[src/rtl/uart_rx_frame.sv]
// 8N1 UART receiver with a first-word-fall-through byte FIFO on a valid/ready port.
// Define UART_RX_PARITY_EN for 8E1 frames with a parity_err pulse and parity-bad bytes dropped.
module uart_rx_frame #(
    parameter int CLKS_PER_BIT = 868,
    parameter int FIFO_ADDR_W  = 3
) (
    input  logic                 clk,
    input  logic                 rst,
    input  logic                 rx,
    output logic [7:0]           rx_data,
    output logic                 rx_valid,
    input  logic                 rx_ready,
    output logic                 frame_err,
    output logic                 overrun,
`ifdef UART_RX_PARITY_EN
    output logic                 parity_err,
`endif
    output logic [FIFO_ADDR_W:0] fifo_cnt
);

    localparam int DEPTH = 1 << FIFO_ADDR_W;
    localparam int CW    = (CLKS_PER_BIT > 1) ? $clog2(CLKS_PER_BIT) : 1;

    localparam logic [CW-1:0]          BIT_LAST  = CW'(CLKS_PER_BIT - 1);
    localparam logic [CW-1:0]          HALF_LAST = CW'(CLKS_PER_BIT / 2 - 1);
    localparam logic [CW-1:0]          CNT_ONE   = CW'(1);
    localparam logic [FIFO_ADDR_W:0]   OCC_FULL  = (FIFO_ADDR_W + 1)'(DEPTH);
    localparam logic [FIFO_ADDR_W:0]   OCC_ONE   = (FIFO_ADDR_W + 1)'(1);
    localparam logic [FIFO_ADDR_W-1:0] PTR_ONE   = FIFO_ADDR_W'(1);

    typedef enum logic [2:0] {
        S_IDLE,
        S_START,
        S_DATA,
        S_PARITY,
        S_STOP,
        S_BREAK
    } state_t;

    // rx is asynchronous; only the second synchronizer flop is ever looked at
    logic rx_m, rx_s;

    always_ff @(posedge clk or posedge rst) begin
        if (rst) begin
            rx_m <= 1'b1;
            rx_s <= 1'b1;
        end else begin
            rx_m <= rx;
            rx_s <= rx_m;
        end
    end

    state_t          state, state_nx;
    logic [CW-1:0]   clk_cnt, cnt_nx;
    logic [2:0]      bit_idx, idx_nx;
    logic [7:0]      shift, shift_nx;
    logic            push;
    logic            ferr_nx;
`ifdef UART_RX_PARITY_EN
    logic            par_bad, pbad_nx;
    logic            perr_nx;
`endif

    always_comb begin
        state_nx = state;
        cnt_nx   = clk_cnt;
        idx_nx   = bit_idx;
        shift_nx = shift;
        push     = 1'b0;
        ferr_nx  = 1'b0;
`ifdef UART_RX_PARITY_EN
        pbad_nx  = par_bad;
        perr_nx  = 1'b0;
`endif
        case (state)
            S_IDLE: begin
                if (!rx_s) begin
                    state_nx = S_START;
                    cnt_nx   = '0;
`ifdef UART_RX_PARITY_EN
                    pbad_nx  = 1'b0;
`endif
                end
            end
            S_START: begin
                // mid-start-bit recheck rejects glitches shorter than half a bit
                if (clk_cnt == HALF_LAST) begin
                    cnt_nx = '0;
                    if (!rx_s) begin
                        state_nx = S_DATA;
                        idx_nx   = '0;
                    end else begin
                        state_nx = S_IDLE;
                    end
                end else begin
                    cnt_nx = clk_cnt + CNT_ONE;
                end
            end
            S_DATA: begin
                if (clk_cnt == BIT_LAST) begin
                    cnt_nx            = '0;
                    shift_nx[bit_idx] = rx_s;
                    idx_nx            = bit_idx + 3'd1;
                    if (bit_idx == 3'd7) begin
`ifdef UART_RX_PARITY_EN
                        state_nx = S_PARITY;
`else
                        state_nx = S_STOP;
`endif
                    end
                end else begin
                    cnt_nx = clk_cnt + CNT_ONE;
                end
            end
`ifdef UART_RX_PARITY_EN
            S_PARITY: begin
                if (clk_cnt == BIT_LAST) begin
                    cnt_nx   = '0;
                    pbad_nx  = ^{shift, rx_s};
                    perr_nx  = ^{shift, rx_s};
                    state_nx = S_STOP;
                end else begin
                    cnt_nx = clk_cnt + CNT_ONE;
                end
            end
`endif
            S_STOP: begin
                if (clk_cnt == BIT_LAST) begin
                    cnt_nx = '0;
                    if (rx_s) begin
`ifdef UART_RX_PARITY_EN
                        push = !par_bad;
`else
                        push = 1'b1;
`endif
                        state_nx = S_IDLE;
                    end else begin
                        ferr_nx  = 1'b1;
                        state_nx = S_BREAK;
                    end
                end else begin
                    cnt_nx = clk_cnt + CNT_ONE;
                end
            end
            // a low stop bit usually means a break; don't hunt for starts until the line idles
            S_BREAK: begin
                if (rx_s) state_nx = S_IDLE;
            end
            default: state_nx = S_IDLE;
        endcase
    end

    always_ff @(posedge clk or posedge rst) begin
        if (rst) begin
            state     <= S_IDLE;
            clk_cnt   <= '0;
            bit_idx   <= '0;
            shift     <= '0;
            frame_err <= 1'b0;
`ifdef UART_RX_PARITY_EN
            par_bad    <= 1'b0;
            parity_err <= 1'b0;
`endif
        end else begin
            state     <= state_nx;
            clk_cnt   <= cnt_nx;
            bit_idx   <= idx_nx;
            shift     <= shift_nx;
            frame_err <= ferr_nx;
`ifdef UART_RX_PARITY_EN
            par_bad    <= pbad_nx;
            parity_err <= perr_nx;
`endif
        end
    end

    logic [DEPTH-1:0][7:0]   mem;
    logic [FIFO_ADDR_W-1:0]  wptr, rptr;
    logic                    pop, full, wr_en;

    assign rx_valid = (fifo_cnt != '0);
    assign pop      = rx_valid && rx_ready;
    assign full     = (fifo_cnt == OCC_FULL);
    // when full, a same-cycle pop frees the head slot that wptr already points at
    assign wr_en    = push && (!full || pop);
    assign rx_data  = rx_valid ? mem[rptr] : 8'h00;

    always_ff @(posedge clk) begin
        if (wr_en) mem[wptr] <= shift;
    end

    always_ff @(posedge clk or posedge rst) begin
        if (rst) begin
            wptr     <= '0;
            rptr     <= '0;
            fifo_cnt <= '0;
            overrun  <= 1'b0;
        end else begin
            overrun <= push && full && !pop;
            if (wr_en) wptr <= wptr + PTR_ONE;
            if (pop)   rptr <= rptr + PTR_ONE;
            case ({wr_en, pop})
                2'b10:   fifo_cnt <= fifo_cnt + OCC_ONE;
                2'b01:   fifo_cnt <= fifo_cnt - OCC_ONE;
                default: fifo_cnt <= fifo_cnt;
            endcase
        end
    end

endmodule
[config.mk]
export PLATFORM = ihp-sg13g2
export DESIGN_NAME = uart_rx_frame
export DESIGN_NICKNAME = d
export VERILOG_FILES = /design/src/rtl/uart_rx_frame.sv
export SDC_FILE = /design/constraint.sdc
export NUM_CORES = 1
export LEC_CHECK = 0
export BUFFER_PORTS_ARGS = -buffer_cell sg13g2_buf_4
export CAP_MARGIN = 20
export CORE_MARGIN = 24
export CORE_UTILIZATION = 24
export CTS_BUF_LIST = sg13g2_buf_4 sg13g2_buf_8
export DETAILED_ROUTE_END_ITERATION = 8
export PLACE_DENSITY = 0.37
export SYNTH_ARGS = -nofsm -noshare
export SYNTH_HDL_FRONTEND = slang
export SYNTH_SLANG_ARGS = --single-unit
[constraint.sdc]
create_clock -name clk -period 4.1 [get_ports clk]
set_input_delay 1.23 -clock clk [delete_from_list [all_inputs] [get_ports clk]]
set_output_delay 1.23 -clock clk [all_outputs]
set_load 0.02 [all_outputs]
# After elaboration in Yosys (flattened, before gate mapping)
# Index checks and enable logic that the tools add are counted.
# Widths: inputs -> output; s select.
dict set report word_totals {
  ff_bits 102
  elab_cells 99
  output_inout_bits 15
}
dict set report classes {
  reduce_logical 19
  order_cmp 5
  add_sub_neg 6
  muxes 33
  n_eq_ne 17
}
# cell n
set ops {}
lappend ops {{$bwmux 64} 1}
lappend ops {{$mux 10} 3}
lappend ops {{$mux 3} 10}
lappend ops {{$pmux 10 s3} 1}
lappend ops {{$bmux 8 s3} 1}
lappend ops {{$demux 8 s3} 1}
lappend ops {{$mux 8} 3}
lappend ops {{$pmux 3 s5} 1}
lappend ops {{$ne 2x2->1 const B} 7}
lappend ops {{$lt 3x4->1 const B} 3}
lappend ops {{$add 10x1->10 const B} 1}
lappend ops {{$eq 10x10->1 const B} 1}
lappend ops {{$eq 10x9->1 const B} 1}
lappend ops {{$add 3x1->3 const B} 3}
lappend ops {{$eq 3x3->1 const B} 3}
lappend ops {{$bwmux 8} 1}
lappend ops {{$pmux 4 s2} 1}
lappend ops {{$mux 1} 7}
lappend ops {{$ge 3x1->1 const B} 2}
lappend ops {{$logic_and 1x1->1} 6}
lappend ops {{$pmux 3 s2} 1}
lappend ops {{$reduce_and 6->1} 1}
lappend ops {{$add 4x1->4 const B} 1}
lappend ops {{$eq 4x4->1 const B} 1}
lappend ops {{other kinds (16)} 19}

# Longest topological paths before layout
# Gate-level depths: netlist of run 1.
dict set report logic_depth {
  word_depth 6
  mapped_depth 8
  mapped_depth_nobuf 5
}

# Worst setup path after synthesis of run 1
# Ideal clock, no wire load.
dict set report synth_timing {
  path_type {reg-to-output}
  startpoint {reg rptr[0]}
  endpoint {out rx_data[0]}
  t_arrival_ns 1.152
  n_path_buf 2
  path_slack_ns 1.718
  path_stages_with_launch 6
  required_time_ns 2.870
  path_cell_list {dfrbpq_1 -> buf_2 -> buf_1 -> mux4_1 -> nand2_1 -> a21oi_1}
}
dict set report synth_via {
  elab_chain_len 3
}
# item line_no
set synth_lines {}
lappend synth_lines {{start: declaration} 178} ;# logic [FIFO_ADDR_W-1:0] wptr, rptr;
lappend synth_lines {{start signal: assignment} 201} ;# if (pop) rptr <= rptr + PTR_ONE;
lappend synth_lines {{$bmux 8 s3} 186} ;# assign rx_data = rx_valid ? mem[rptr] : 8'h00;
lappend synth_lines {{$mux 8 (not written as such)} 186}
lappend synth_lines {{$mux 8} 186}
lappend synth_lines {{end: declaration} 10} ;# output logic [7:0] rx_data,
# No other way between the ends. The select of a mux whose other input is x is not followed.

# Worst setup path in the final report of run 1
dict set report layout_timing {
  startpoint {reg rptr[0]}
  endpoint {out rx_data[4]}
}
# Same word-level chain as after synthesis.

==> impl_metrics.ini, run 1 <==
[clock_tree]
cts_tree = done
ctsHoldBuffers = 0
cts.sinks = 102
cts_buffer_depth = 2
cts_buffers = 17
postCtsSetupBuffers = 0
cts_root_buf = buf_8
h-tree-depth = 4
insertion_delay_ps = 240
clkTransAtPathRegs_ps = 30
cts_resized = 0

[power]
swShare_pct = 19.1
power_frac_comb_pct = 15.9
leakage_nw = 1760
netSwitchingPower_mw = 0.472
seq_power_share_pct = 61.1
power_density_nw_per_um2 = 243
clockPowerShare_pct = 23.0
p_total_mw = 2.47
power.internal_mw = 2.00
vdd_drop_max_v = 0.00374

[drt]
route.detailed.drc = 0
routedWlPerCell_um = 31.3
num_vias = 3115
ant_nets = 0
drtIter0Drc = 104
vias_per_cell = 6.03
routed_wl_um = 16200
drtPass1Iterations = 4

[floorplanning]
floorplan.initialDensity_pct = 24.4
die_y_um = 244
nWellTaps = 0
core_area_um2 = 37700
rows = 51
dieArea_um2 = 59400
fp.dieW_um = 244
num_io_pins = 19

[final_layout]
syn_to_final_growth_pct = 10.6
multiInputGateArea_um2 = 3740
fin_util_pct = 27.0
layout.nets = 513
fillers = 2533
final-instance-count-excl-fill = 517
seqCellArea_um2 = 5000
drive_above_1_share_pct = 9.09
diodes = 0
final_cell_area_um2 = 10200

[grt]
track_usage_pct = 3.86
gr-total-overflow = 0
grt_max_degree = 17
antenna_found_initial = 0
grt_pass1_vias = 3488
grt_pass1_wl_um = 25200

[logic_synthesis]
ys_seq_elements = 102
yosys_warnings = 1
netlist.area_leader.share_pct = 54.3
synth_area_per_cell_um2 = 21.5
ys_types = 33
post-synth-top-count-cell = dfrbpq_1
yosys.area.top_type = dfrbpq_1
synth-main-ff-cell = dfrbpq_1
synthTopCellsByArea = dfrbpq_1, mux2_1, mux4_1, buf_1, nand2_1
synth_area_um2 = 9200
yosys-top-cells-count = dfrbpq_1, mux2_1, buf_1, nand2_1, nor2_1
ys_seq_area_share_pct = 54.3
synthCells = 427

[timing]
rsz0062_at_grt = no
setup_tns_ps = 0
worst_slack_ps = 1310
hold_viol = 0
slew_headroom_pct = 63.5
worst-slew-pin-transition_ps = 914
hold_ws_ps = 194
fin_crit_sh_pct = 68.1
setup_viol = 0
drv_fanout = 1
report.final.slew_viol_count = 0
final.min_clock_period_ps = 2790
skew_ps = 5.61
fmaxAchievable_mhz = 358

[outcome]
outcome = finished with violations
violations = fanout limit

[critical_path]
cp_cell_sequence = buf_1 > mux4_1 > nand2_1 > a21oi_1 > buf_4
critical_path_class = reg -> out
slowest_stage = dfrbpq_1
cp_max_fo = 8
cpPeakStageDelay_ps = 410
worstPathArrival_ps = 1560
worstPathRequired_ps = 2870
critPathTopFamily = buffers and inverters
cp-start-kind = flop
cp_num_buf_inv = 2
endpoint_kind = output pin

[placement]
dp_hpwl_um = 11900
dp_cells = 490
place_congestion = 0.460
place_ws_ps = 1210
place_area_um2 = 9720
portBuffers = 18

[min_path]
hp-class = reg -> reg

[run]
maxCapViolCount = 0
## power groups by stage
stage	registers (mW)	clock network, mW	logic [mW]
floorplan	1.48	0	0.366
global placement	1.53	0	0.399
detailed placement	1.53	0	0.398
CTS	1.51	0.589	0.401
global route	1.52	0.629	0.426
finish	1.51	0.569	0.394
## layout by cell type, fill, tap and decap left out, types with 3 or more instances in the layout
cell type | netlist | final
buf_8 | 2 | 17
xor2_1 | 10 | 10
nand2b_1 | 10 | 10
mux4_1 | 16 | 16
inv_1 | 13 | 23
mux2_1 | 66 | 66
nor4_2 | 3 | 3
a21o_1 | 4 | 4
o21ai_1 | 9 | 9
nor2_1 | 19 | 19
or2_1 | 4 | 4
nand4_1 | 8 | 8
nor4_1 | 3 | 3
a21oi_1 | 17 | 17
buf_1 | 26 | 25
buf_4 | 1 | 18
nand3b_1 | 3 | 3
mux2_2 | 8 | 8
and4_1 | 3 | 3
and2_1 | 5 | 5
nor3_1 | 15 | 15
xnor2_1 | 8 | 8
nand3_1 | 14 | 14
dfrbpq_1 | 102 | 102
nor2b_1 | 7 | 7
nand2_1 | 26 | 26
tiehi | 1 | 64
and3_1 | 3 | 3
or4_1 | 4 | 4
## layout make-up
type,count,area share [%]
Clock buffer,17,3.94
Clock inverter,10,0.535
Inverter,13,0.695
Multi-Input combinational cell,268,36.8
Sequential cell,102,49.1
Tie cell,64,4.56
Timing Repair Buffer,43,4.35
## layer usage
layer   up-vias  routed length (um)  track usage [%]
Metal4        0                  14                0
Metal1     1706                   -                -
Metal2     1401                8410             8.88
Metal5        -                   0                0
Metal3        8                7780             6.75
## final timing paths
path / startpoint / end / slack [ps] / cells past startpoint
min: rx_m / rx_s / 190 / 0
max reg2reg: clk_cnt[4] / mem[41] / 1890 / 5
min reg2reg: rx_m / rx_s / 190 / 0
max in group asynchronous: rst / clk_cnt[2] / 1980 / 5
min in group asynchronous: rst / rptr[1] / 1400 / 2
max: rptr[0] / rx_data[4] / 1310 / 5
## cell families after synthesis
family	Yosys count	share of synthesized area [%]
simple gates	128	13.1
flops	102	54.3
mux	90	21.4
buf+inv	56	4.87
compound gates	32	3.39
xor+xnor	18	2.84
other cells	1	0.0789
## state kept, by name, indices dropped and copies added (netlist names)
name,count
fifo_cnt,4
wptr,3
frame_err,1
overrun,1
bit_idx,3
rptr,3
rx_m,1
mem,64
state,3
shift,8
rx_s,1
clk_cnt,10
Note: power is estimated with default switching activity, not from simulation.
==> run 2, diff against run 1 <==
==> constraint.sdc (replaced) <==
create_clock -name clk -period 2.8 [get_ports clk]
set_input_delay 0.84 -clock clk [delete_from_list [all_inputs] [get_ports clk]]
set_output_delay 0.84 -clock clk [all_outputs]
set_load 0.02 [all_outputs]
==> impl_metrics.ini, run 2 (synthesized netlist as in run 1, its figures left out) <==
[outcome]
outcome = finished with violations
violations = fanout limit

[grt]
grt_pass1_wl_um = 25200
track_usage_pct = 3.89
grt_pass1_vias = 3551
gr-total-overflow = 0
grt_max_degree = 17
antenna_found_initial = 0

[final_layout]
top_regs = mem x64, clk_cnt x10, shift x8
mostFrequentLayoutCells = dfrbpq_1, mux2_1, tiehi
fillers = 2526
diodes = 0
final-instance-count-excl-fill = 524
fin_util_pct = 27.2
layout_commonest_cell = dfrbpq_1
drive_above_1_share_pct = 9.73
regMostFlops = mem
final_cell_area_um2 = 10200
layout.nets = 520
largest_reg_flops = 64
seqCellArea_um2 = 5000
multiInputGateArea_um2 = 3740
syn_to_final_growth_pct = 11.3

[floorplanning]
fp.dieW_um = 244
dieArea_um2 = 59400
floorplan.initialDensity_pct = 24.4
num_io_pins = 19
rows = 51
nWellTaps = 0
die_y_um = 244
core_area_um2 = 37700

[critical_path]
timing.rr.end = mem[4]
cp_cell_sequence = buf_2 > mux4_1 > nand2b_1 > a21oi_1 > buf_4
worstPathRequired_ps = 1960
cp-start-kind = flop
endpoint_kind = output pin
r2r_cells = 5
r2r_start = clk_cnt[8]
critPathCapture = rx_data[5]
cp_max_fo = 8
critical_path_class = reg -> out
cpPeakStageDelay_ps = 430
ff2ff_setup_slack_ps = 920
slowest_stage = dfrbpq_1
cp-startpoint = rptr[0]
worstPathArrival_ps = 1460

[timing]
skew_ps = 5.94
hold_ws_ps = 197
report.final.slew_viol_count = 0
hold_viol = 0
slew_headroom_pct = 78.2
rsz0062_at_grt = no
worst-slew-pin-transition_ps = 547
fin_crit_sh_pct = 82.3
setup_viol = 0
worst_slack_ps = 495
fmaxAchievable_mhz = 434
drv_fanout = 1
final.min_clock_period_ps = 2300
setup_tns_ps = 0

[drt]
routed_wl_um = 16600
num_vias = 3193
vias_per_cell = 6.09
routedWlPerCell_um = 31.7
top_layer = Metal4
route.detailed.drc = 0
drtIter0Drc = 131
wl_metal4_um = 134
route.metal3.wl_um = 8130
drtPass1Iterations = 4
ant_nets = 0
wl_metal2_um = 8340

[placement]
place_area_um2 = 9780
dp_hpwl_um = 12100
dp_cells = 497
place_congestion = 0.462
portBuffers = 18
place_ws_ps = 615

[clock_tree]
cts_resized = 0
cts_buffer_depth = 2
clkTransAtPathRegs_ps = 40
h-tree-depth = 4
cts_tree = done
insertion_delay_ps = 240
ctsHoldBuffers = 0
cts_buffers = 17
cts.sinks = 102
cts_root_buf = buf_8
postCtsSetupBuffers = 0

[min_path]
hp-class = reg -> reg

[power]
vdd_drop_max_v = 0.00346
leakage_nw = 1750
p_total_mw = 3.65
power_density_nw_per_um2 = 356

[run]
maxCapViolCount = 0
## run 2: cell types whose count changed in the layout (fill, tap and decap cells not counted), sizes merged
cell,previous run,this run
buf,60,67
## run 2: area by class of cell
cell class	count	area share [%]
Clock inverter	10	0.532
Clock buffer	17	3.92
Multi-Input combinational cell	268	36.6
Timing Repair Buffer	50	4.94
Tie cell	64	4.54
Inverter	13	0.691
Sequential cell	102	48.8
## run 2: metal layers
layer / up-vias / GRT usage, %
Metal1: 1709 / -
Metal2: 1463 / 8.77
Metal3: 21 / 6.94
Metal4: 0 / 0
Metal5: - / 0
## run 2: critical path, delay by kind of cell (launching register included)
kind / cells / cell delay [ps]
buffers and inverters: 2 / 410
flip-flops: 1 / 430
AND/OR/NAND/NOR: 1 / 70
multiplexers: 1 / 200
AO/OA/AOI/OAI: 1 / 110
## run 2: how the worst min path moves through the flow
stage                     start  cells past startpoint  slack (ps)   end
final                      rx_m                      0         200  rx_s
after global routing       rx_m                      0         200  rx_s
after CTS                  rx_m                      0         200  rx_s
after detailed placement   rx_m                      0         190  rx_s
after global placement     rx_m                      0         190  rx_s
after floorplan            rx_m                      0         180  rx_s
## run 2: where the power goes
group	total, mW	switching [mW]	internal, mW
clock network	0.848	0.392	0.454
logic	0.585	0.209	0.376
registers	2.21	0.114	2.10
total	3.65	0.715	2.93
==> run 3, diff against run 2 <==
--- a/config.mk
+++ b/config.mk
@@ -5,13 +5,14 @@
 export SDC_FILE = /design/constraint.sdc
 export NUM_CORES = 1
 export LEC_CHECK = 0
+export ABC_AREA = 1
 export BUFFER_PORTS_ARGS = -buffer_cell sg13g2_buf_4
 export CAP_MARGIN = 20
 export CORE_MARGIN = 24
 export CORE_UTILIZATION = 24
 export CTS_BUF_LIST = sg13g2_buf_4 sg13g2_buf_8
 export DETAILED_ROUTE_END_ITERATION = 8
-export PLACE_DENSITY = 0.37
+export PLACE_DENSITY = 0.39
 export SYNTH_ARGS = -nofsm -noshare
 export SYNTH_HDL_FRONTEND = slang
 export SYNTH_SLANG_ARGS = --single-unit
==> constraint.sdc (replaced) <==
create_clock -name clk -period 2.1 [get_ports clk]
set_input_delay 0.63 -clock clk [delete_from_list [all_inputs] [get_ports clk]]
set_output_delay 0.63 -clock clk [all_outputs]
set_load 0.02 [all_outputs]
==> impl_metrics.ini, run 3 <==
[critical_path]
worstPathArrival_ps = 1320
ff2ff_setup_slack_ps = 450
slowest_stage = dfrbpq_1
critical_path_class = reg -> out
cp_max_fo = 8
cpPeakStageDelay_ps = 220
cp_cell_sequence = nor2_1 > buf_1 > a21oi_1 > nand3_1 > and3_1 > buf_4
worstPathRequired_ps = 1470
critPathTopFamily = simple AND/OR/NAND/NOR gates
endpoint_kind = output pin
cp_num_buf_inv = 2
cp-start-kind = flop

[logic_synthesis]
netlist.area_leader.share_pct = 54.7
synth_comb_area_leader = simple AND/OR/NAND/NOR gates
synthTopCellsByArea = dfrbpq_1, nand2_1, o21ai_1, nand3_1, nand2b_1
post-synth-top-count-cell = nand2_1
yosys-top-cells-count = nand2_1, dfrbpq_1, o21ai_1
synth-main-ff-cell = dfrbpq_1
synthXorXnorAreaFrac_pct = 0.953
synth_mux_area_share_pct = 0
synthCells = 562
yosys.area.top_type = dfrbpq_1
ys_types = 30
yosys.area_share.simple_pct = 25.4
synth_area_um2 = 9140
ys_seq_elements = 102
synth_area_per_cell_um2 = 16.3
yosys_warnings = 1
synth-compound-area-share_pct = 11.6
ys_seq_area_share_pct = 54.7

[timing]
setup_tns_ps = 0
fmaxAchievable_mhz = 513
drv_fanout = 1
skew_ps = 3.83
report.final.slew_viol_count = 0
hold_viol = 0
fin_crit_sh_pct = 92.9
slew_headroom_pct = 88.5
hold_ws_ps = 194
worst_slack_ps = 149
final.min_clock_period_ps = 1950
worst-slew-pin-transition_ps = 288
setup_viol = 0
rsz0062_at_grt = no

[grt]
grt_pass1_wl_um = 27200
gr-total-overflow = 0
grt_max_degree = 17
grt_pass1_vias = 4083
track_usage_pct = 4.12
antenna_found_initial = 0

[final_layout]
fin_util_pct = 27.7
layout_commonest_cell = nand2_1
syn_to_final_growth_pct = 11.4
largest_reg_flops = 64
mostFrequentLayoutCells = nand2_1, dfrbpq_1, o21ai_1
diodes = 0
regMostFlops = mem
top_regs = mem x64, clk_cnt x10, shift x8
layout.nets = 680
final-instance-count-excl-fill = 684
final_cell_area_um2 = 10200
drive_above_1_share_pct = 9.80

[drt]
drtPass1Iterations = 4
vias_per_cell = 5.79
route.detailed.drc = 0
ant_nets = 0
drtIter0Drc = 156
routedWlPerCell_um = 25.5
num_vias = 3960
routed_wl_um = 17400

[placement]
dp_cells = 657
dp_hpwl_um = 13300
portBuffers = 18
place_congestion = 0.428
place_ws_ps = 297
place_area_um2 = 9720

[clock_tree]
ctsHoldBuffers = 0
insertion_delay_ps = 240
postCtsSetupBuffers = 0
cts.sinks = 102
cts_resized = 0
cts_root_buf = buf_8
clkTransAtPathRegs_ps = 30
cts_tree = done
cts_buffers = 17
cts_buffer_depth = 2
h-tree-depth = 4

[power]
vdd_drop_max_v = 0.00999
p_total_mw = 5.48
power_density_nw_per_um2 = 538
leakage_nw = 1700

[floorplanning]
nWellTaps = 0
floorplan.initialDensity_pct = 24.8
dieArea_um2 = 59100
core_area_um2 = 36800
num_io_pins = 19
rows = 50
fp.dieW_um = 243
die_y_um = 243

[min_path]
hp-class = reg -> reg

[run]
maxCapViolCount = 0

[outcome]
outcome = finished with violations
violations = fanout limit
==> run 3: cell types whose count changed after synthesis, sizes merged, moves of 7 or more <==
cell | before | now
mux2 | 74 | 0
nand3 | 14 | 52
nand2b | 10 | 35
nand4 | 8 | 1
mux4 | 16 | 0
nor2 | 19 | 29
buf | 43 | 23
inv | 13 | 46
a22oi | 1 | 12
o21ai | 9 | 78
nand2 | 26 | 120
and3 | 3 | 11
xor2 | 10 | 1
==> run 3: layer usage <==
metal	track usage, %	wire length, um
Metal3	6.60	7710
Metal5	0	0
Metal4	0	113
Metal2	10.2	9630
==> run 3: final timing paths <==
check,from,endpoint,cells past startpoint
setup / recovery,rptr[0],rx_data[7],6
setup reg to reg,state[0],mem[25],9
min in group asynchronous,rst,fifo_cnt[0],2
hold reg to reg,rx_m,rx_s,0
hold / removal,rx_m,rx_s,0
max in group asynchronous,rst,state[2],4
==> run 3: power by group <==
group          switching, mW  total, mW  internal, mW
Combinational          0.883       1.40         0.520
Clock                  0.505       1.11         0.605
Sequential             0.112       2.96          2.85
Total                   1.50       5.48          3.97
==> run 3: kinds of logic (layout without fill, tap and decap cells) <==
family                    Yosys count  after routing
DFF                               102            102
xor gates and xnor gates            6              6
and+or+nand+nor                   270            270
AOI/OAI and AO/OA                 114            114
buffers and inverters              69            128
other                               1             64
==> run 3: layout make-up <==
type / count / area, um^2
tie: 64 / 464
clock buffer: 17 / 401
fill: 2530 / 26600
inverter: 46 / 259
sequential: 102 / 5000
multi-input combinational: 390 / 3470
clock inverter: 10 / 54.4
timing repair buffer: 55 / 539
